==> config.mk <==
export PLATFORM = asap7
export DESIGN_NAME = fifo_drain_ctrl
export DESIGN_NICKNAME = d
export VERILOG_FILES = /design/src/rtl/fifo_drain_ctrl.sv
export SDC_FILE = /design/constraint.sdc
export NUM_CORES = 1
export LEC_CHECK = 0
export ABC_AREA = 1
export BUFFER_PORTS_ARGS = -buffer_cell BUFx4_ASAP7_75t_R
export CELL_PAD_IN_SITES_DETAIL_PLACEMENT = 1
export CELL_PAD_IN_SITES_GLOBAL_PLACEMENT = 1
export CORE_ASPECT_RATIO = 1.1
export CORE_MARGIN = 2.5
export CORE_UTILIZATION = 44
export CORNER = BC
export DETAILED_ROUTE_END_ITERATION = 16
export HOLD_SLACK_MARGIN = 2.0
export PLACE_DENSITY_LB_ADDON = 0.1
export RECOVER_POWER = 50
export SLEW_MARGIN = 5
export SYNTH_ARGS = -nofsm -noshare
export SYNTH_HDL_FRONTEND = slang
export SYNTH_SLANG_ARGS = --single-unit
==> constraint.sdc <==
# times in ps, capacitances in fF
create_clock -name clk -period 410 [get_ports clk]
set_input_delay 20.5 -clock clk [delete_from_list [all_inputs] [get_ports clk]]
set_output_delay 20.5 -clock clk [all_outputs]
set_load 1 [all_outputs]
==> src/rtl/fifo_drain_ctrl.sv <==
// Read-side burst controller for the 64-entry byte FIFO: pops in bursts and streams the bytes
// on a valid/ready interface through a 2-entry skid buffer that hides the FIFO read latency.
module fifo_drain_ctrl #(
  parameter int unsigned BURST_LEN = 8,
  parameter int unsigned TIMEOUT   = 16
) (
  input  logic        clk,
  input  logic        rst,
  input  logic        enable,
  input  logic [7:0]  buf_out,
  input  logic        buf_empty,
  input  logic [7:0]  fifo_counter,
  output logic        rd_en,
  output logic [7:0]  m_data,
  output logic        m_valid,
  input  logic        m_ready,
  output logic        m_last,
  output logic        busy,
  output logic [15:0] burst_cnt
);

  localparam int unsigned TW = (TIMEOUT > 0) ? $clog2(TIMEOUT + 1) : 1;
  localparam logic [TW-1:0] TimeoutVal = TW'(TIMEOUT);
  localparam logic [7:0]    BurstLen8  = 8'(BURST_LEN);
  localparam logic [6:0]    BurstLen7  = 7'(BURST_LEN);

  typedef enum logic [1:0] {StIdle, StRead, StDrain} state_e;

  state_e        state_q, state_d;
  logic [6:0]    rem_q, rem_d;
  logic [TW-1:0] timer_q, timer_d;
  logic          inflight_q, inflight_d;
  logic          inflight_last_q, inflight_last_d;
  logic [1:0]    occ_q, occ_d;
  logic [7:0]    data0_q, data0_d, data1_q, data1_d;
  logic          last0_q, last0_d, last1_q, last1_d;
  logic          busy_q, busy_d;
  logic [15:0]   burst_cnt_q, burst_cnt_d;

  logic          xfer;
  logic [2:0]    pending;

  assign m_valid   = (occ_q != 2'd0);
  assign m_data    = data0_q;
  assign m_last    = last0_q;
  assign busy      = busy_q;
  assign burst_cnt = burst_cnt_q;
  assign xfer      = m_valid && m_ready;

  // Entries that will still be held after this cycle: buffered plus in flight, minus the one
  // leaving now. Keeping this below 2 guarantees a slot for the byte this pop returns.
  assign pending = 3'(occ_q) + 3'(inflight_q) - 3'(xfer);
  assign rd_en   = (state_q == StRead) && !buf_empty && (rem_q != 7'd0) && (pending < 3'd2);

  always_comb begin
    occ_d           = occ_q;
    data0_d         = data0_q;
    last0_d         = last0_q;
    data1_d         = data1_q;
    last1_d         = last1_q;
    inflight_d      = rd_en;
    inflight_last_d = rd_en && (rem_q == 7'd1);
    case ({inflight_q, xfer})
      2'b11: begin
        if (occ_q == 2'd2) begin
          data0_d = data1_q;
          last0_d = last1_q;
          data1_d = buf_out;
          last1_d = inflight_last_q;
        end else begin
          data0_d = buf_out;
          last0_d = inflight_last_q;
        end
      end
      2'b10: begin
        if (occ_q == 2'd0) begin
          data0_d = buf_out;
          last0_d = inflight_last_q;
        end else begin
          data1_d = buf_out;
          last1_d = inflight_last_q;
        end
        occ_d = occ_q + 2'd1;
      end
      2'b01: begin
        data0_d = data1_q;
        last0_d = last1_q;
        occ_d   = occ_q - 2'd1;
      end
      default: ;
    endcase
  end

  always_comb begin
    state_d     = state_q;
    rem_d       = rem_q - 7'(rd_en);
    timer_d     = '0;
    burst_cnt_d = burst_cnt_q;
    unique case (state_q)
      StIdle: begin
        if (enable && (fifo_counter >= BurstLen8)) begin
          rem_d   = BurstLen7;
          state_d = StRead;
        end else if (enable && (TIMEOUT != 0) && (timer_q == TimeoutVal) && !buf_empty) begin
          rem_d   = fifo_counter[6:0];
          state_d = StRead;
        end else if (!buf_empty) begin
          timer_d = (timer_q == TimeoutVal) ? timer_q : timer_q + TW'(1);
        end
      end
      StRead: begin
        if (rem_q == 7'd0) state_d = StDrain;
      end
      StDrain: begin
        if (xfer && m_last) begin
          burst_cnt_d = burst_cnt_q + 16'd1;
          state_d     = StIdle;
        end
      end
      default: state_d = StIdle;
    endcase
    busy_d = (state_d != StIdle);
  end

  always_ff @(posedge clk) begin
    if (rst) begin
      state_q         <= StIdle;
      rem_q           <= '0;
      timer_q         <= '0;
      inflight_q      <= 1'b0;
      inflight_last_q <= 1'b0;
      occ_q           <= '0;
      data0_q         <= '0;
      last0_q         <= 1'b0;
      data1_q         <= '0;
      last1_q         <= 1'b0;
      busy_q          <= 1'b0;
      burst_cnt_q     <= '0;
    end else begin
      state_q         <= state_d;
      rem_q           <= rem_d;
      timer_q         <= timer_d;
      inflight_q      <= inflight_d;
      inflight_last_q <= inflight_last_d;
      occ_q           <= occ_d;
      data0_q         <= data0_d;
      last0_q         <= last0_d;
      data1_q         <= data1_d;
      last1_q         <= last1_d;
      busy_q          <= busy_d;
      burst_cnt_q     <= burst_cnt_d;
    end
  end

endmodule

==> asap7_excerpts/config.mk <==
# Some lines of asap7/config.mk
# A value set with ?= is a default, which the design's own settings replace.
export DONT_USE_CELLS          = *x1p*_ASAP7* *xp*_ASAP7*
export DONT_USE_CELLS          += SDF* ICG*
export MIN_ROUTING_LAYER       ?= M2
export MIN_CLK_ROUTING_LAYER   ?= M4
export MAX_ROUTING_LAYER       ?= M7
==> asap7_excerpts/tech.lef <==
# Some lines of asap7/lef/asap7_tech_1x_201209.lef
LAYER M2
  TYPE ROUTING ;
  DIRECTION HORIZONTAL ;
  WIDTH 0.018 ;
  PITCH 0.045 0.036 ;
END M2
LAYER M3
  TYPE ROUTING ;
  DIRECTION VERTICAL ;
  PITCH 0.036 ;
  WIDTH 0.018 ;
END M3
LAYER M4
  TYPE ROUTING ;
  DIRECTION HORIZONTAL ;
  PITCH 0.048 ;
  WIDTH 0.024 ;
END M4
LAYER M5
  TYPE ROUTING ;
  DIRECTION VERTICAL ;
  PITCH 0.048 ;
  WIDTH 0.024 ;
END M5
LAYER M6
  TYPE ROUTING ;
  DIRECTION HORIZONTAL ;
  PITCH 0.064 ;
  WIDTH 0.032 ;
END M6
LAYER M7
  TYPE ROUTING ;
  DIRECTION VERTICAL ;
  PITCH 0.064 ;
  WIDTH 0.032 ;
  TYPE ROUTING ;
  DIRECTION VERTICAL ;
END M7
# Some lines of asap7/lef/asap7sc7p5t_28_R_1x_220121a.lef
SITE asap7sc7p5t
  CLASS CORE ;
  SIZE 0.054 BY 0.270 ;
END asap7sc7p5t
==> asap7_excerpts/setRC.tcl <==
# Some lines of asap7/setRC.tcl
# Resistance in kohm and capacitance in fF, per um of wire. Final timing uses extracted values instead.
set_layer_rc -layer M2 -resistance 4.62311E-02 -capacitance 1.84542E-01
set_layer_rc -layer M3 -resistance 3.63251E-02 -capacitance 1.53955E-01
set_layer_rc -layer M4 -resistance 2.03083E-02 -capacitance 1.89434E-01
set_layer_rc -layer M5 -resistance 1.93005E-02 -capacitance 1.71593E-01
set_layer_rc -layer M6 -resistance 1.18619E-02 -capacitance 1.76146E-01
set_layer_rc -layer M7 -resistance 1.25311E-02 -capacitance 1.47030E-01
set_wire_rc -signal -resistance 3.23151E-02 -capacitance 1.73323E-01
set_wire_rc -clock -resistance 5.13971E-02 -capacitance 1.44549E-01
==> asap7_excerpts/cells.lib <==
/* Parts of the Liberty data used for synthesis and timing (excerpt, values as in the source).
   Cells: for some kinds of gate, the type with the most total area after synthesis (run 1). It also
   covers part of the worst setup path after synthesis (run 1). Some of that path's arcs have their
   delay table, with only the index points near the path's slews and loads. All files have the units
   and conditions of the first. Everything else is left out. */
/* asap7/lib/NLDM/asap7sc7p5t_AO_RVT_FF_nldm_211120.lib.gz */
library (asap7sc7p5t_AO_RVT_FF_nldm_211120) {
  delay_model : table_lookup;
  capacitive_load_unit (1,ff);
  leakage_power_unit : "1pW";
  time_unit : "1ps";
  voltage_unit : "1V";
  nom_temperature : 0;
  nom_voltage : 0.77;
  operating_conditions (PVT_0P77V_0C) {
    process : 1;
    temperature : 0;
    voltage : 0.77;
  }
  lu_table_template (delay_template_7x7_x1) {
    variable_1 : input_net_transition;
    variable_2 : total_output_net_capacitance;
  }
  cell (AO21x1_ASAP7_75t_R) {
    area : 0.08748;
    pin (Y) {
      direction : output;
      function : "(A1 * A2) + (B)";
      timing () {
        related_pin : "A1";
        timing_sense : positive_unate;
        timing_type : combinational;
        cell_fall (delay_template_7x7_x1) {
          index_1 ("10, 20, 40, 80");
          index_2 ("0.72, 1.44");
          values ( \
            "15.7496, 17.9323", \
            "18.6259, 20.8265", \
            "22.8343, 25.0844", \
            "28.8652, 31.261" \
          );
        }
      }
    }
    pin (A1) {
      direction : input;
      capacitance : 0.620008;
    }
    pin (A2) {
      direction : input;
      capacitance : 0.634173;
    }
    pin (B) {
      direction : input;
      capacitance : 0.634463;
    }
  }
  cell (AOI21x1_ASAP7_75t_R) {
    area : 0.11664;
    leakage_power () {
      value : 80.7926;
    }
    pin (Y) {
      direction : output;
      function : "(!A1 * !B) + (!A2 * !B)";
    }
    pin (A1) {
      direction : input;
      capacitance : 1.23979;
    }
    pin (A2) {
      direction : input;
      capacitance : 1.08977;
    }
    pin (B) {
      direction : input;
      capacitance : 1.24162;
    }
  }
}
/* asap7/lib/NLDM/asap7sc7p5t_SIMPLE_RVT_FF_nldm_211120.lib.gz */
library (asap7sc7p5t_SIMPLE_RVT_FF_nldm_250407) {
  lu_table_template (delay_template_7x7) {
    variable_1 : input_net_transition;
    variable_2 : total_output_net_capacitance;
  }
  cell (AND2x4_ASAP7_75t_R) {
    area : 0.1458;
    pin (Y) {
      direction : output;
      function : "(A * B)";
      timing () {
        related_pin : "A";
        timing_sense : positive_unate;
        timing_type : combinational;
        cell_rise (delay_template_7x7) {
          index_1 ("20, 40, 80");
          index_2 ("2.88, 5.76, 11.52");
          values ( \
            "16.8354, 19.3491, 23.6948", \
            "19.2631, 21.8257, 26.2379", \
            "22.5092, 25.1424, 29.6168" \
          );
        }
      }
    }
    pin (A) {
      direction : input;
      capacitance : 1.12829;
    }
    pin (B) {
      direction : input;
      capacitance : 1.0873;
    }
  }
  cell (NAND2x1_ASAP7_75t_R) {
    area : 0.08748;
    cell_leakage_power : 73.0228;
    leakage_power () {
      value : 73.0228;
    }
    pin (Y) {
      direction : output;
      function : "(!A) + (!B)";
    }
    pin (A) {
      direction : input;
      capacitance : 1.07898;
    }
    pin (B) {
      direction : input;
      capacitance : 1.08055;
    }
  }
  cell (NAND3x2_ASAP7_75t_R) {
    area : 0.2916;
    pin (Y) {
      direction : output;
      function : "(!A) + (!B) + (!C)";
      timing () {
        related_pin : "A";
        timing_sense : negative_unate;
        timing_type : combinational;
        cell_rise (delay_template_7x7) {
          index_1 ("20, 40, 80");
          index_2 ("2.88, 5.76");
          values ( \
            "14.1875, 18.5609", \
            "18.5901, 24.2868", \
            "25.1216, 32.5925" \
          );
        }
      }
    }
    pin (A) {
      direction : input;
      capacitance : 2.8911;
    }
    pin (B) {
      direction : input;
      capacitance : 2.82094;
    }
    pin (C) {
      direction : input;
      capacitance : 2.6173;
    }
  }
  cell (NOR2x1_ASAP7_75t_R) {
    area : 0.08748;
    cell_leakage_power : 45.8729;
    leakage_power () {
      value : 45.8729;
    }
    pin (Y) {
      direction : output;
      function : "(!A * !B)";
    }
    pin (A) {
      direction : input;
      capacitance : 1.08944;
    }
    pin (B) {
      direction : input;
      capacitance : 1.10419;
    }
  }
  cell (NOR3x1_ASAP7_75t_R) {
    area : 0.16038;
    pin (Y) {
      direction : output;
      function : "(!A * !B * !C)";
      timing () {
        related_pin : "A";
        timing_sense : negative_unate;
        timing_type : combinational;
        cell_fall (delay_template_7x7) {
          index_1 ("20, 40");
          index_2 ("2.88, 5.76");
          values ( \
            "16.6124, 23.555", \
            "21.1635, 29.624" \
          );
        }
      }
    }
    pin (A) {
      direction : input;
      capacitance : 1.43523;
    }
    pin (B) {
      direction : input;
      capacitance : 1.39649;
    }
    pin (C) {
      direction : input;
      capacitance : 1.3572;
    }
  }
}
/* asap7/lib/NLDM/asap7sc7p5t_SEQ_RVT_FF_nldm_220123.lib */
library (asap7sc7p5t_SEQ_RVT_FF_nldm_220123) {
  lu_table_template (delay_template_7x7) {
    variable_1 : input_net_transition;
    variable_2 : total_output_net_capacitance;
  }
  cell (DFFHQNx1_ASAP7_75t_R) {
    area : 0.2916;
    leakage_power () {
      value : 150.698;
    }
    pin (QN) {
      direction : output;
      function : "IQN";
      timing () {
        related_pin : "CLK";
        timing_sense : non_unate;
        timing_type : rising_edge;
        cell_rise (delay_template_7x7) {
          index_1 ("5, 10");
          index_2 ("2.88, 5.76, 11.52");
          values ( \
            "42.5329, 51.6495, 67.6078", \
            "44.0722, 53.2093, 69.1807" \
          );
        }
      }
    }
    pin (CLK) {
      direction : input;
      capacitance : 0.52201;
    }
    pin (D) {
      direction : input;
      capacitance : 0.62135;
    }
    ff (IQN,IQNN) {
      clocked_on : "CLK";
      next_state : "!D";
    }
  }
}
# Yosys cells after proc, flatten, opt, wreduce, memory -nomap -nowiden
# Cells that the tools add are included.
[word_totals]
input_bits = 21
ff_bits = 53
wordCells = 77
[op_classes]
muxes = 21
bitwise_logic = 1
eq_ne = 11
order_cmp = 2
n_reduce_logical = 23
add_sub_neg = 7
[ops]
columns = ["operator", "n"]
rows = [
  ["$mux 8", 4],
  ["$pmux 8 s3", 1],
  ["$mux 7", 3],
  ["$add 16x1->16 const B", 1],
  ["$pmux 8 s2", 1],
  ["$logic_and 1x1->1", 9],
  ["$eq 2x2->1 const B", 4],
  ["$ge 8x4->1 const B", 1],
  ["$mux 2", 4],
  ["$reduce_bool 2->1", 4],
  ["$eq 7x1->1 const B", 1],
  ["$logic_not 7->1", 1],
  ["$reduce_bool 7->1", 1],
  ["$sub 7x1->7", 1],
  ["$ne 2x2->1 const B", 3],
  ["$pmux 2 s3", 1],
  ["$add 5x1->5 const B", 1],
  ["$eq 5x5->1 const B", 1],
  ["$reduce_or 5->1", 1],
  ["$eq 2x1->1 const B", 2],
  ["$logic_not 2->1", 2],
  ["$mux 1", 4],
  ["$pmux 2 s2", 1],
  ["$reduce_and 2->1", 2],
  ["11 further kinds", 11],
]

# Longest topological paths before layout
# Gate-level depths: netlist (run 1).
[logic_depth]
word_depth = 9
ltp_mapped = 9

# Least setup slack after synthesis (run 1)
# No wires, ideal clock.
[synth_timing]
path_type = "register to register"
startpoint = "register occ_q[0]"
endpoint = "register burst_cnt_q[11], in the netlist burst_cnt[11]"
t_required_ps = 394.7
t_arrival_ps = 182.0
synth_period_minus_slack_ps = 197.3
path_slack_ps = 212.7
path_buffers = 0
stages_incl_launch_ff = 9
cell_sequence = "DFFHQNx1 > AND2x4 > NOR2x2 > NAND2x2 > NOR2x2 > NAND3x2 > NOR3x1 > AO21x1 > NOR2x1"
[synth_between]
elab_chain_cells = 4
[synth_lines]
columns = ["item", "line", "text"]
rows = [
  ["start: declaration", "34", "logic [1:0] occ_q, occ_d;"],
  ["start signal: assignment", "132", "occ_q <= '0;"],
  ["start signal: assignment", "145", "occ_q <= occ_d;"],
  ["$reduce_bool 2->1", "43", "assign m_valid = (occ_q != 2'd0);"],
  ["$logic_and 1x1->1", "48", "assign xfer = m_valid && m_ready;"],
  ["$logic_and 1x1->1", "115", "if (xfer && m_last) begin"],
  ["$reduce_and 2->1 (no source line)", "n/a", ""],
  ["end signal: assignment", "151", "burst_cnt_q <= burst_cnt_d;"],
  ["end: declaration", "38", "logic [15:0] burst_cnt_q, burst_cnt_d;"],
]
# Every way passes these cells.
# A chain may end at the register's enable or synchronous reset.

# Final worst setup path (run 1)
[layout_timing]
startpoint = "register occ_q[0]"
endpoint = "register burst_cnt_q[9], in the netlist burst_cnt[9]"
# The elaborated chain is that of the path after synthesis.

# The excerpt's cells in the synthesized netlist (run 1)
[synth_cells_by_type]
columns = ["lib_cell", "n", "total_area_um2"]
rows = [
  ["DFFHQNx1", 53, 15.455],
  ["AOI21x1", 31, 3.616],
  ["NOR2x1", 39, 3.412],
  ["AO21x1", 31, 2.712],
  ["NAND2x1", 28, 2.449],
  ["NOR3x1", 6, 0.962],
  ["NAND3x2", 1, 0.292],
  ["AND2x4", 1, 0.146],
  ["other types (21)", 140, 11.504],
  ["all cells", 330, 40.547],
]

# Slew, load and delay along the worst setup path after synthesis (run 1)
# No wires, ideal clock.
[synth_path_start]
path_type = "register to register"
launch_clk_at_ps = 0.0
[synth_arcs]
columns = ["lib_cell", "arc", "edge_in_out", "input_slew_ps", "output_load_fF", "arc_delay_ps"]
rows = [
  ["DFFHQNx1", "CLK->QN", "rise->rise", 0.0, 4.59, 46.4],
  ["AND2x4", "A->Y", "rise->rise", 35.5, 4.79, 20.4],
  ["NOR2x2", "B->Y", "rise->fall", 11.6, 2.86, 9.5],
  ["NAND2x2", "B->Y", "fall->rise", 12.1, 3.32, 11.3],
  ["NOR2x2", "B->Y", "rise->fall", 15.6, 11.79, 21.6],
  ["NAND3x2", "A->Y", "fall->rise", 34.2, 5.39, 21.9],
  ["NOR3x1", "A->Y", "rise->fall", 28.5, 4.24, 22.1],
  ["AO21x1", "A1->Y", "fall->fall", 29.5, 1.10, 21.8],
  ["NOR2x1", "B->Y", "fall->rise", 9.5, 0.62, 6.9],
]
[synth_path_end]
t_arrival_ps = 182.0
t_required_ps = 394.7
path_slack_ps = 212.7

==> results of run 1 <==
==> metal layers <==
metal	wire (µm)	up-vias	part of all wire, %	GRT usage [%]
M7	0	-	0	0
M6	0	0	0	0
M5	39	0	5.0	1.69
M4	60	35	7.7	2.03
M3	373	89	48	9.41
M2	309	1368	40	9.48
M1	-	1163	-	-
==> worst reg2reg max path, stage by stage, from the launching register on <==
cell and delay, ps:
DFFHQNx1 55, AND2x2 24, NOR2x1 15, NAND2x2 12, NOR2x1 37, NAND3x2 34
NOR2x2 16, NAND2x2 17, OAI21x1 10, AOI21x1 12
==> stage by stage <==
step	std cells	util, %
6_report	459	54.9
5_1_grt	459	54.9
4_1_cts	459	55.1
3_5_place_dp	439	53.0
3_3_place_gp	439	53.0
2_1_floorplan	330	-
==> power by group through the flow <==
stage / clock network, mW / logic, mW / registers, mW
after CTS: 0.125 / 0.0580 / 0.205
after global routing: 0.129 / 0.0601 / 0.205
final: 0.122 / 0.0567 / 0.205
after detailed placement: 0 / 0.0555 / 0.213
after global placement: 0 / 0.0551 / 0.213
after floorplan: 0 / 0.0391 / 0.212
==> path summary, 6_finish.rpt <==
kind,slack [ps],end,from,cells after the start
worst max-delay path,166,burst_cnt[9],occ_q[0],9
worst min-delay path,5,rem_q[0],rst,2
worst max register to register,166,burst_cnt[9],occ_q[0],9
worst min register to register,33,last1_q,inflight_last_q,1
==> cell families after synthesis <==
| group | Yosys count |
|---|---|
| AOI/OAI and AO/OA | 84 |
| xor gates and xnor gates | 7 |
| buffers and inverters | 68 |
| DFF | 53 |
| and+or+nand+nor | 118 |
==> layout by cell type, fill, tap and decap left out, drive strengths merged <==
| cell type | Yosys | layout |
|---|---|---|
| AO21 | 31 | 31 |
| AND3 | 17 | 17 |
| OR2 | 1 | 1 |
| INV | 57 | 58 |
| OR5 | 2 | 2 |
| DFFHQN | 53 | 53 |
| OA21 | 11 | 11 |
| AND4 | 1 | 1 |
| XOR2 | 6 | 6 |
| NAND2 | 30 | 30 |
| OAI21 | 7 | 7 |
| OAI22 | 1 | 1 |
| AND2 | 9 | 9 |
| OA211 | 3 | 3 |
| AOI21 | 31 | 31 |
| NOR3 | 6 | 6 |
| OR3 | 1 | 1 |
| NOR2 | 42 | 42 |
| OR4 | 2 | 2 |
| BUF | 11 | 67 |
| XNOR2 | 1 | 1 |
| NAND3 | 7 | 7 |
==> final cells by class <==
class                           count  area share (%)
Clock inverter                      1           0.151
Inverter                           57            5.24
Timing Repair Buffer               60            11.9
Multi-Input combinational cell    209            44.5
Clock buffer                        7            1.90
Tap cell                           72            4.34
Sequential cell                    53            31.9
==> sequential cells by signal (all words and copies together), names as in the netlist, 2 cells and up <==
signal	cells
rem_q	7
timer_q	5
state_q	2
m_data	8
occ_q	2
data1_q	8
burst_cnt	16
==> summary.md, run 1 <==
| Metric | Value |
|---|---|
| TritonCTS clock tree | `done` |
| #FFs+latches synth | `53` |
| Number of I/O pins | `between 40 and 50` |
| Reg area | `between 15 and 20 µm²` |
| Overflow after GRT | `0` |
| Root buffer cell | `BUFx2` |
| Startpoint Class | `flip-flop` |
| First-pass GRT wire length | `~1300 µm` |
| Clk slew on worst S/H paths | `37 ps` |
| Yosys top cell area share | `between 30% and 40%` |
| Setup_tns | `0 ps` |
| Final ANT Viol Nets | `0` |
| Worst setup margin | `about 170 ps` |
| Adder-cell share of the synthesized area | `0%` |
| Max FO, Critical Path | `10` |
| Number of distinct library cells after synthesis | `29` |
| DR pass1 iterations | `3` |
| WP data arrival | `about 280 ps` |
| Top cell type by total area after synthesis | `DFFHQNx1` |
| Crit-path cells | `AND2x2 > NOR2x1 > NAND2x2 > NOR2x1 > NAND3x2 > NOR2x2 > NAND2x2 > OAI21x1 > AOI21x1` |
| Cells after Synth | `330` |
| Largest family of logic cells by synthesized area | `simple AND/OR/NAND/NOR gates` |
| Sequential cell area fraction in the yosys report | `around two fifths` |
| Relative slew slack | `between 60 and 70%` |
| Sw Share | `25.6%` |
| Psw | `slightly below 0.1 mW` |
| Die ar. | `213 µm²` |
| Slew Viols, Final | `0` |
| HP Class | `primary input to flip-flop` |
| Nets | `roughly 410` |
| CTS H-tree lvls | `2` |
| Die H | `approximately 15 µm` |
| Detailed Route WL | `782 µm` |
| Avg WL per Cell | `between 1.5 and 2 µm` |
| Seq pwr share | `between 50% and 60%` |
| Row cnt | `36` |
| Multi-input logic area | `between 20 and 25 µm²` |
| DP HPWL | `~630 µm` |
| Setup violations, final | `0` |
| Initial DRC Count | `71` |
| Max VDD drop | `2.12 mV` |
| Area growth syn-to-layout | `19.4%` |
| Syn Nets | `~350` |
| Setup repair bufs after CTS | `0` |
| Gate power share | `14.8%` |
| Worst path max stage delay | `55 ps` |
| Initial core utilization | `a little under half` |
| Ys async rst share | `0%` |
| Largest net degree at the start of global routing | `33` |
| Tot GR Track Use | `roughly 4.6%` |
| Setup WS pre-CTS | `193 ps` |
| Delay-heaviest family, CP | `simple AND/OR/NAND/NOR gates` |
| Remaining DRCs | `0` |
| Share of layout cells above drive strength 1 | `27.1%` |
| DR vias/cell | `about 5.8` |
| Worst Clk Skew | `5.71 ps` |
| Post-DP Area | `about 47 µm²` |
| Slowest CP cell | `DFFHQNx1` |
| Port bufs | `48` |
| RSZ-0062 raised after global routing | `false` |
| Primary FF master, synth | `DFFHQNx1` |
| Post-Syn Area | `around 41 µm²` |
| Measured slew at the worst slew-check pin | `between 100 and 150 ps` |
| Core area | `between 80 and 90 µm²` |
| Synth top area cells | `DFFHQNx1 38%, AOI21x1 8.9%, NOR2x1 8.4%` |
| Final instance area | `between 40 and 50 µm²` |
| Mean Syn Cell Area | `~0.12 µm²` |
| Fillers | `674` |
| Internal cell power | `0.285 mW` |
| Max-cap violations | `0` |
| Yosys warnings | `1` |
| Clock latency on the worst-skew pair | `around 45 ps` |
| Routed via count | `2655` |
| Final-report hold violation count | `0` |
| Compound-Gate Fraction of Synth Area | `approximately 22%` |
| Static Leak | `about 29 nW` |
| Clock tree buffer depth | `2` |
| Required @ worst endpoint | `between 400 and 500 ps` |
| Worst Setup End Kind | `flip-flop` |
| Final period utilization | `roughly 60%` |
| Ant diodes | `0` |
| XOR/XNOR Fraction of Synth Area | `2.77%` |
| RePlAce Congestion | `between 0.5 and 0.6` |
| Max Clock Freq | `a little over 4000 MHz` |
| Post-layout power | `around 0.38 mW` |
| Count leader, synth | `INVx1` |
| Chip width | `~14 µm` |
| Clock sink count | `53` |
| Commonest cells in the netlist | `55 x INVx1, 53 x DFFHQNx1, 39 x NOR2x1, 31 x AO21x1, 31 x AOI21x1` |
| CP bufs+invs | `0` |
| Vias in the first global route | `around 2900` |
| Pwr dens | `around 7900 mW/mm²` |
| Number of CTS-inserted buffers | `5` |
| Clk pwr share | `31.8%` |
| Post-CTS Hold Buffers | `12` |
| Simple logic cell fraction of the synthesized area | `between 20% and 30%` |
| Min Clock Period, post-route | `244 ps` |
| PostCTS Resize Cnt | `0` |
| Worst hold slack | `between 4 and 5 ps` |
| Run status | `finished, final reports clean` |
| Crit Path Class | `flip-flop to flip-flop` |
Note: power is estimated with default switching activity, not from simulation.
==> run 2: changes to the inputs <==
--- a/config.mk
+++ b/config.mk
@@ -5,13 +5,13 @@
 export SDC_FILE = /design/constraint.sdc
 export NUM_CORES = 1
 export LEC_CHECK = 0
-export ABC_AREA = 1
+export ABC_AREA = 0
 export BUFFER_PORTS_ARGS = -buffer_cell BUFx4_ASAP7_75t_R
 export CELL_PAD_IN_SITES_DETAIL_PLACEMENT = 1
 export CELL_PAD_IN_SITES_GLOBAL_PLACEMENT = 1
 export CORE_ASPECT_RATIO = 1.1
 export CORE_MARGIN = 2.5
-export CORE_UTILIZATION = 44
+export CORE_UTILIZATION = 40
 export CORNER = BC
 export DETAILED_ROUTE_END_ITERATION = 16
 export HOLD_SLACK_MARGIN = 2.0
==> constraint.sdc (replaced) <==
# times in ps, capacitances in fF
create_clock -name clk -period 220 [get_ports clk]
set_input_delay 11 -clock clk [delete_from_list [all_inputs] [get_ports clk]]
set_output_delay 11 -clock clk [all_outputs]
set_load 1 [all_outputs]
==> run 2 against run 1 <==
Synthesized cell count fell by 8.5%. Critical endpoint is now rd_en. Count of clock-buffer cells in the layout increased by 1. Global-route usage is 0.21 points lower.
==> summary.md, run 2 <==
| Metric | Value |
|---|---|
| Core area | `89.2 µm²` |
| Nets | `412` |
| Port bufs | `48` |
| Initial DRC Count | `~60` |
| Die ar. | `217 µm²` |
| #FFs+latches synth | `53` |
| Row cnt | `36` |
| Max VDD drop | `3.31 mV` |
| Max FO, Critical Path | `4` |
| Pwr dens | `between 10000 and 15000 mW/mm²` |
| Routed via count | `about 2800` |
| Clock tree buffer depth | `2` |
| Max-cap violations | `0` |
| Clock sink count | `53` |
| Number of CTS-inserted buffers | `5` |
| Top cell type by total area after synthesis | `DFFHQNx1` |
| DR pass1 iterations | `2` |
| Most common cell after layout, fill and taps aside | `DFFHQNx1` |
| First-pass GRT wire length | `roughly 1300 µm` |
| Worst path max stage delay | `a little under 50 ps` |
| Vias in the first global route | `2721` |
| DP HPWL | `just under 600 µm` |
| Setup violations, final | `0` |
| Slew Viols, Final | `0` |
| Max reg flops | `16` |
| Worst hold slack | `roughly 6.1 ps` |
| Mean Syn Cell Area | `about 0.12 µm²` |
| Count leader, synth | `DFFHQNx1` |
| Remaining DRCs | `0` |
| Root buffer cell | `BUFx2` |
| Final-report hold violation count | `0` |
| Initial core utilization | `around 42%` |
| Final period utilization | `95.0%` |
| Yosys top cell area share | `about 41%` |
| Crit Path Class | `flip-flop to primary output` |
| Commonest non-fill, non-tap cells in the layout | `52 x DFFHQNx1, 50 x INVx1, 48 x BUFx4` |
| Clk slew on worst S/H paths | `~35 ps` |
| Number of I/O pins | `49` |
| Final ANT Viol Nets | `0` |
| Area growth syn-to-layout | `27.5%` |
| CTS H-tree lvls | `2` |
| Primary FF master, synth | `DFFHQNx1` |
| Setup_tns | `0 ps` |
| Post-Syn Area | `between 30 and 40 µm²` |
| WP data arrival | `between 150 and 200 ps` |
| Crit-path cells | `AND5x1 > AOI211x1 > AND3x1 > BUFx4` |
| Chip width | `roughly 14 µm` |
| Fillers | `roughly 660` |
| HP Class | `primary input to flip-flop` |
| Synth top area cells | `DFFHQNx1 41%, OA211x2 7.1%, INVx1 5.8%` |
| Relative slew slack | `between 80 and 90%` |
| Yosys warnings | `1` |
| Tot GR Track Use | `around 4.4%` |
| Min Clock Period, post-route | `between 200 and 250 ps` |
| DR vias/cell | `slightly above 6` |
| Worst Setup End Kind | `primary output` |
| Static Leak | `32.5 nW` |
| Overflow after GRT | `0` |
| Clock latency on the worst-skew pair | `43 ps` |
| Worst Clk Skew | `just under 4 ps` |
| Detailed Route WL | `roughly 790 µm` |
| Run status | `finished, final reports clean` |
| Avg WL per Cell | `between 1.5 and 2 µm` |
| RSZ-0062 raised after global routing | `false` |
| Share of layout cells above drive strength 1 | `approximately 45%` |
| Number of distinct library cells after synthesis | `29` |
| Die H | `15.2 µm` |
| Largest net degree at the start of global routing | `22` |
| Ys async rst share | `0%` |
| Required @ worst endpoint | `approximately 210 ps` |
| Slowest CP cell | `DFFHQNx1` |
| Measured slew at the worst slew-check pin | `60.8 ps` |
| RePlAce Congestion | `a little over 0.5` |
| Ant diodes | `0` |
| Max Clock Freq | `around 4800 MHz` |
| Post-layout power | `roughly 0.65 mW` |
| Syn Nets | `323` |
| Commonest cells in the netlist | `53 x DFFHQNx1, 50 x INVx1, 23 x OA211x2, 21 x NAND2x1` |
| Startpoint Class | `flip-flop` |
| Sequential cell area fraction in the yosys report | `40.9%` |
| Cells after Synth | `approximately 300` |
| TritonCTS clock tree | `done` |
-- run 2: timing repair --
action,in CTS,in global routing
endpoints found under the setup margin,0,1
hold endpoints to repair,17,6
hold buffers,24,5
resized for setup,0,0
setup buffers,0,4
-- run 2: worst paths after layout --
check	startpoint	to	slack (ps)	cells past startpoint
worst min register to register	burst_cnt[13]	burst_cnt[13]	43	1
worst min-delay path	enable	timer_q[1]	6	4
worst max register to register	occ_q[0]	burst_cnt[6]	14	6
worst max-delay path	rem_q[3]	rd_en	11	4
-- run 2: area by class of cell --
class                   count  area (µm²)  area share (%)
flip-flops and latches     53        15.5            32.2
inverters                  51        2.25            4.67
well taps                  72        2.10            4.36
clock buffers               8       0.831            1.73
repair buffers             96        8.62            17.9
multi-input cells         184        18.9            39.2
-- run 2: report_power, final --
group | internal, mW | total [mW] | switching, mW
clock | 0.0839 | 0.199 | 0.115
sequential | 0.370 | 0.374 | 0.00428
combinational | 0.0454 | 0.0779 | 0.0325
-- run 2: per-stage QoR --
step	utilization [%]	worst slack, ps	cells	cell area [µm²]
CTS	53.3	5.62	455	47.5
global route	53.9	2.38	464	48.1
finish	53.9	11.0	464	48.1
detailed placement	50.4	18.2	423	44.9
floorplan	-	1.56	302	37.8
global placement	50.4	20.1	423	44.9
-- run 2: worst max-delay path, delay by kind of cell, from the launching register on --
kind / cells / cell delay (ps)
buffers and inverters: 1 / 21
flip-flops: 1 / 48
AO/OA/AOI/OAI: 1 / 22
AND/OR/NAND/NOR: 2 / 62
-- run 2: cell families (layout without fill, tap and decap cells) --
family	count (synthesis)	in the layout	share of synthesized area, %
AOI/OAI and AO/OA	69	69	19.9
xor gates and xnor gates	10	10	4.25
buffers and inverters	65	155	8.96
DFF	53	53	40.9
and+or+nand+nor	105	105	26.0
-- run 2: routing by layer --
layer,vias up,GRT usage [%],wire length [µm]
M7,-,0,0
M6,0,0,0
M3,100,8.18,362
M1,1196,-,-
M2,1513,10.0,346
M5,0,1.50,32
M4,30,1.96,52
==> run 3: changes to the inputs <==
--- a/config.mk
+++ b/config.mk
@@ -5,7 +5,7 @@
 export SDC_FILE = /design/constraint.sdc
 export NUM_CORES = 1
 export LEC_CHECK = 0
-export ABC_AREA = 0
+export ABC_AREA = 1
 export BUFFER_PORTS_ARGS = -buffer_cell BUFx4_ASAP7_75t_R
 export CELL_PAD_IN_SITES_DETAIL_PLACEMENT = 1
 export CELL_PAD_IN_SITES_GLOBAL_PLACEMENT = 1
==> run 3 against run 2 <==
First-iteration DRC count is 54% lower. Global-route usage is essentially flat. Clock power shrank 2%.
==> summary.md, run 3 (same netlist as run 1, synthesis figures left out) <==
| Metric | Value |
|---|---|
| CP bufs+invs | `2` |
| TritonCTS clock tree | `done` |
| Number of I/O pins | `between 40 and 50` |
| Avg WL per Cell | `approximately 1.7 µm` |
| Max-cap violations | `0` |
| Routed via count | `between 2000 and 3000` |
| Die ar. | `roughly 230 µm²` |
| Seq pwr share | `between 50% and 60%` |
| Setup violations, final | `0` |
| Nets | `between 400 and 500` |
| CTS H-tree lvls | `2` |
| HP Class | `primary input to flip-flop` |
| Clock sink count | `53` |
| Largest net degree at the start of global routing | `30` |
| Delay-heaviest family, CP | `simple AND/OR/NAND/NOR gates` |
| Commonest non-fill, non-tap cells in the layout | `55 x INVx1, 52 x DFFHQNx1, 48 x BUFx4` |
| Row cnt | `38` |
| DR vias/cell | `about 5.8` |
| Pwr dens | `~14000 mW/mm²` |
| Worst Setup End Kind | `primary output` |
| Required @ worst endpoint | `between 200 and 250 ps` |
| Tot GR Track Use | `4.43%` |
| Placed insts | `roughly 450` |
| Max VDD drop | `between 4 and 5 mV` |
| Final ANT Viol Nets | `0` |
| Cell with the most instances on the worst path | `NOR2x1` |
| Relative slew slack | `a little under three quarters` |
| Final period utilization | `between 90% and 100%` |
| Final-report hold violation count | `0` |
| Path depth of the worst reg2reg path | `10` |
| Max reg flops | `16` |
| Cell Count, Final, Fillers Out | `489` |
| Area growth syn-to-layout | `24.8%` |
| Clk pwr share | `~28%` |
| Hold path cells | `5` |
| Startpoint Class | `flip-flop` |
| DP HPWL | `between 600 and 700 µm` |
| Overflow after GRT | `0` |
| Crit Path Class | `flip-flop to primary output` |
| RSZ-0062 raised after global routing | `true` |
| Internal cell power | `approximately 0.51 mW` |
| Clock latency on the worst-skew pair | `around 43 ps` |
| Gate power share | `between 10% and 20%` |
| Crit-path cells | `INVx1 > NOR2x1 > AO21x1 > NOR2x1 > NOR2x1 > AND2x2 > BUFx4` |
| Initial DRC Count | `27` |
| WP data arrival | `a little over 200 ps` |
| Max FO, Critical Path | `4` |
| Worst hold slack | `slightly above 5 ps` |
| Remaining DRCs | `0` |
| First-pass GRT wire length | `between 1000 and 1500 µm` |
| Min Clock Period, post-route | `between 200 and 250 ps` |
| Clock tree buffer depth | `2` |
| Slew Viols, Final | `0` |
| Worst path max stage delay | `about 49 ps` |
| Sw Share | `26.9%` |
| Share of layout cells above drive strength 1 | `around 32%` |
| Max Clock Freq | `about 4600 MHz` |
| Number of CTS-inserted buffers | `5` |
| Setup WS pre-CTS | `~20 ps` |
| Clk slew on worst S/H paths | `37 ps` |
| Most common cell after layout, fill and taps aside | `INVx1` |
| Measured slew at the worst slew-check pin | `a little over 90 ps` |
| DR pass1 iterations | `2` |
| Worst setup margin | `between 3 and 4 ps` |
| Core area | `98.1 µm²` |
| Slowest CP cell | `DFFHQNx2` |
| RePlAce Congestion | `about 0.52` |
| Static Leak | `about 31 nW` |
| Die H | `15.6 µm` |
| Flop2flop setup slack | `between 4 and 5 ps` |
| Vias in the first global route | `2891` |
| Ant diodes | `0` |
| CP Depth | `7` |
| Run status | `finished, final reports clean` |
| Worst Clk Skew | `about 4.4 ps` |
| Chip width | `between 10 and 15 µm` |
| Port bufs | `between 40 and 50` |
| Initial core utilization | `around two fifths` |
| Root buffer cell | `BUFx2` |
| Detailed Route WL | `roughly 810 µm` |
| Psw | `roughly 0.19 mW` |
| Setup_tns | `0 ps` |
## run 3: timing repair
action / 4_1_cts / 5_1_grt
setup buffers: 3 / 3
resized for setup: 1 / 0
setup endpoints to repair: 1 / 7
endpoints found under the hold margin: 25 / 0
hold buffers: 26 / 0
## run 3: worst reg2reg max path, stage delays in order, from the launching register on
cell and delay (ps):
DFFHQNx2 48, BUFx6f 15, BUFx3 13, AND2x4 17, NOR2x2 8, NAND2x1 16
NOR2x2 17, NAND3x2 19, NOR3x1 23, AO21x1 24, NOR2x1 7
## run 3: layout make-up
type,count,area (µm²)
fillers,708,47.5
multi-input cells,209,21.7
flip-flops and latches,53,15.5
repair buffers,86,7.90
inverters,57,2.54
well taps,76,2.22
clock buffers,7,0.671
clock inverters,1,0.117
## run 3: worst paths after layout
kind	startpoint	to
max	occ_q[0]	rd_en
min	buf_out[7]	m_data[7]
min reg2reg	inflight_last_q	last1_q
max reg2reg	occ_q[0]	burst_cnt[11]
## run 3: layer usage
layer / vias up / global-route usage (%) / routed length (µm)
M7: - / 0 / 0
M6: 0 / 0 / 0
M5: 0 / 1.90 / 48
M4: 36 / 1.98 / 51
M3: 79 / 8.65 / 377
M2: 1489 / 9.09 / 333
M1: 1215 / - / -
## run 3: power by group through the flow
stage,clock network (mW),logic (mW),registers [mW]
detailed placement,0,0.105,0.396
global route,0.210,0.122,0.383
floorplan,0,0.0728,0.395
global placement,0,0.105,0.396
finish,0.195,0.116,0.382
CTS,0.201,0.118,0.382
## run 3: through the flow
| stage | power [mW] | util, % | area [µm²] |
|---|---|---|---|
| after floorplan | 0.468 | - | 40.5 |
| after global placement | 0.501 | 48.3 | 47.4 |
| after detailed placement | 0.502 | 48.3 | 47.4 |
| after CTS | 0.701 | 51.4 | 50.4 |
| after global routing | 0.715 | 51.6 | 50.6 |
| final | 0.693 | 51.6 | 50.6 |
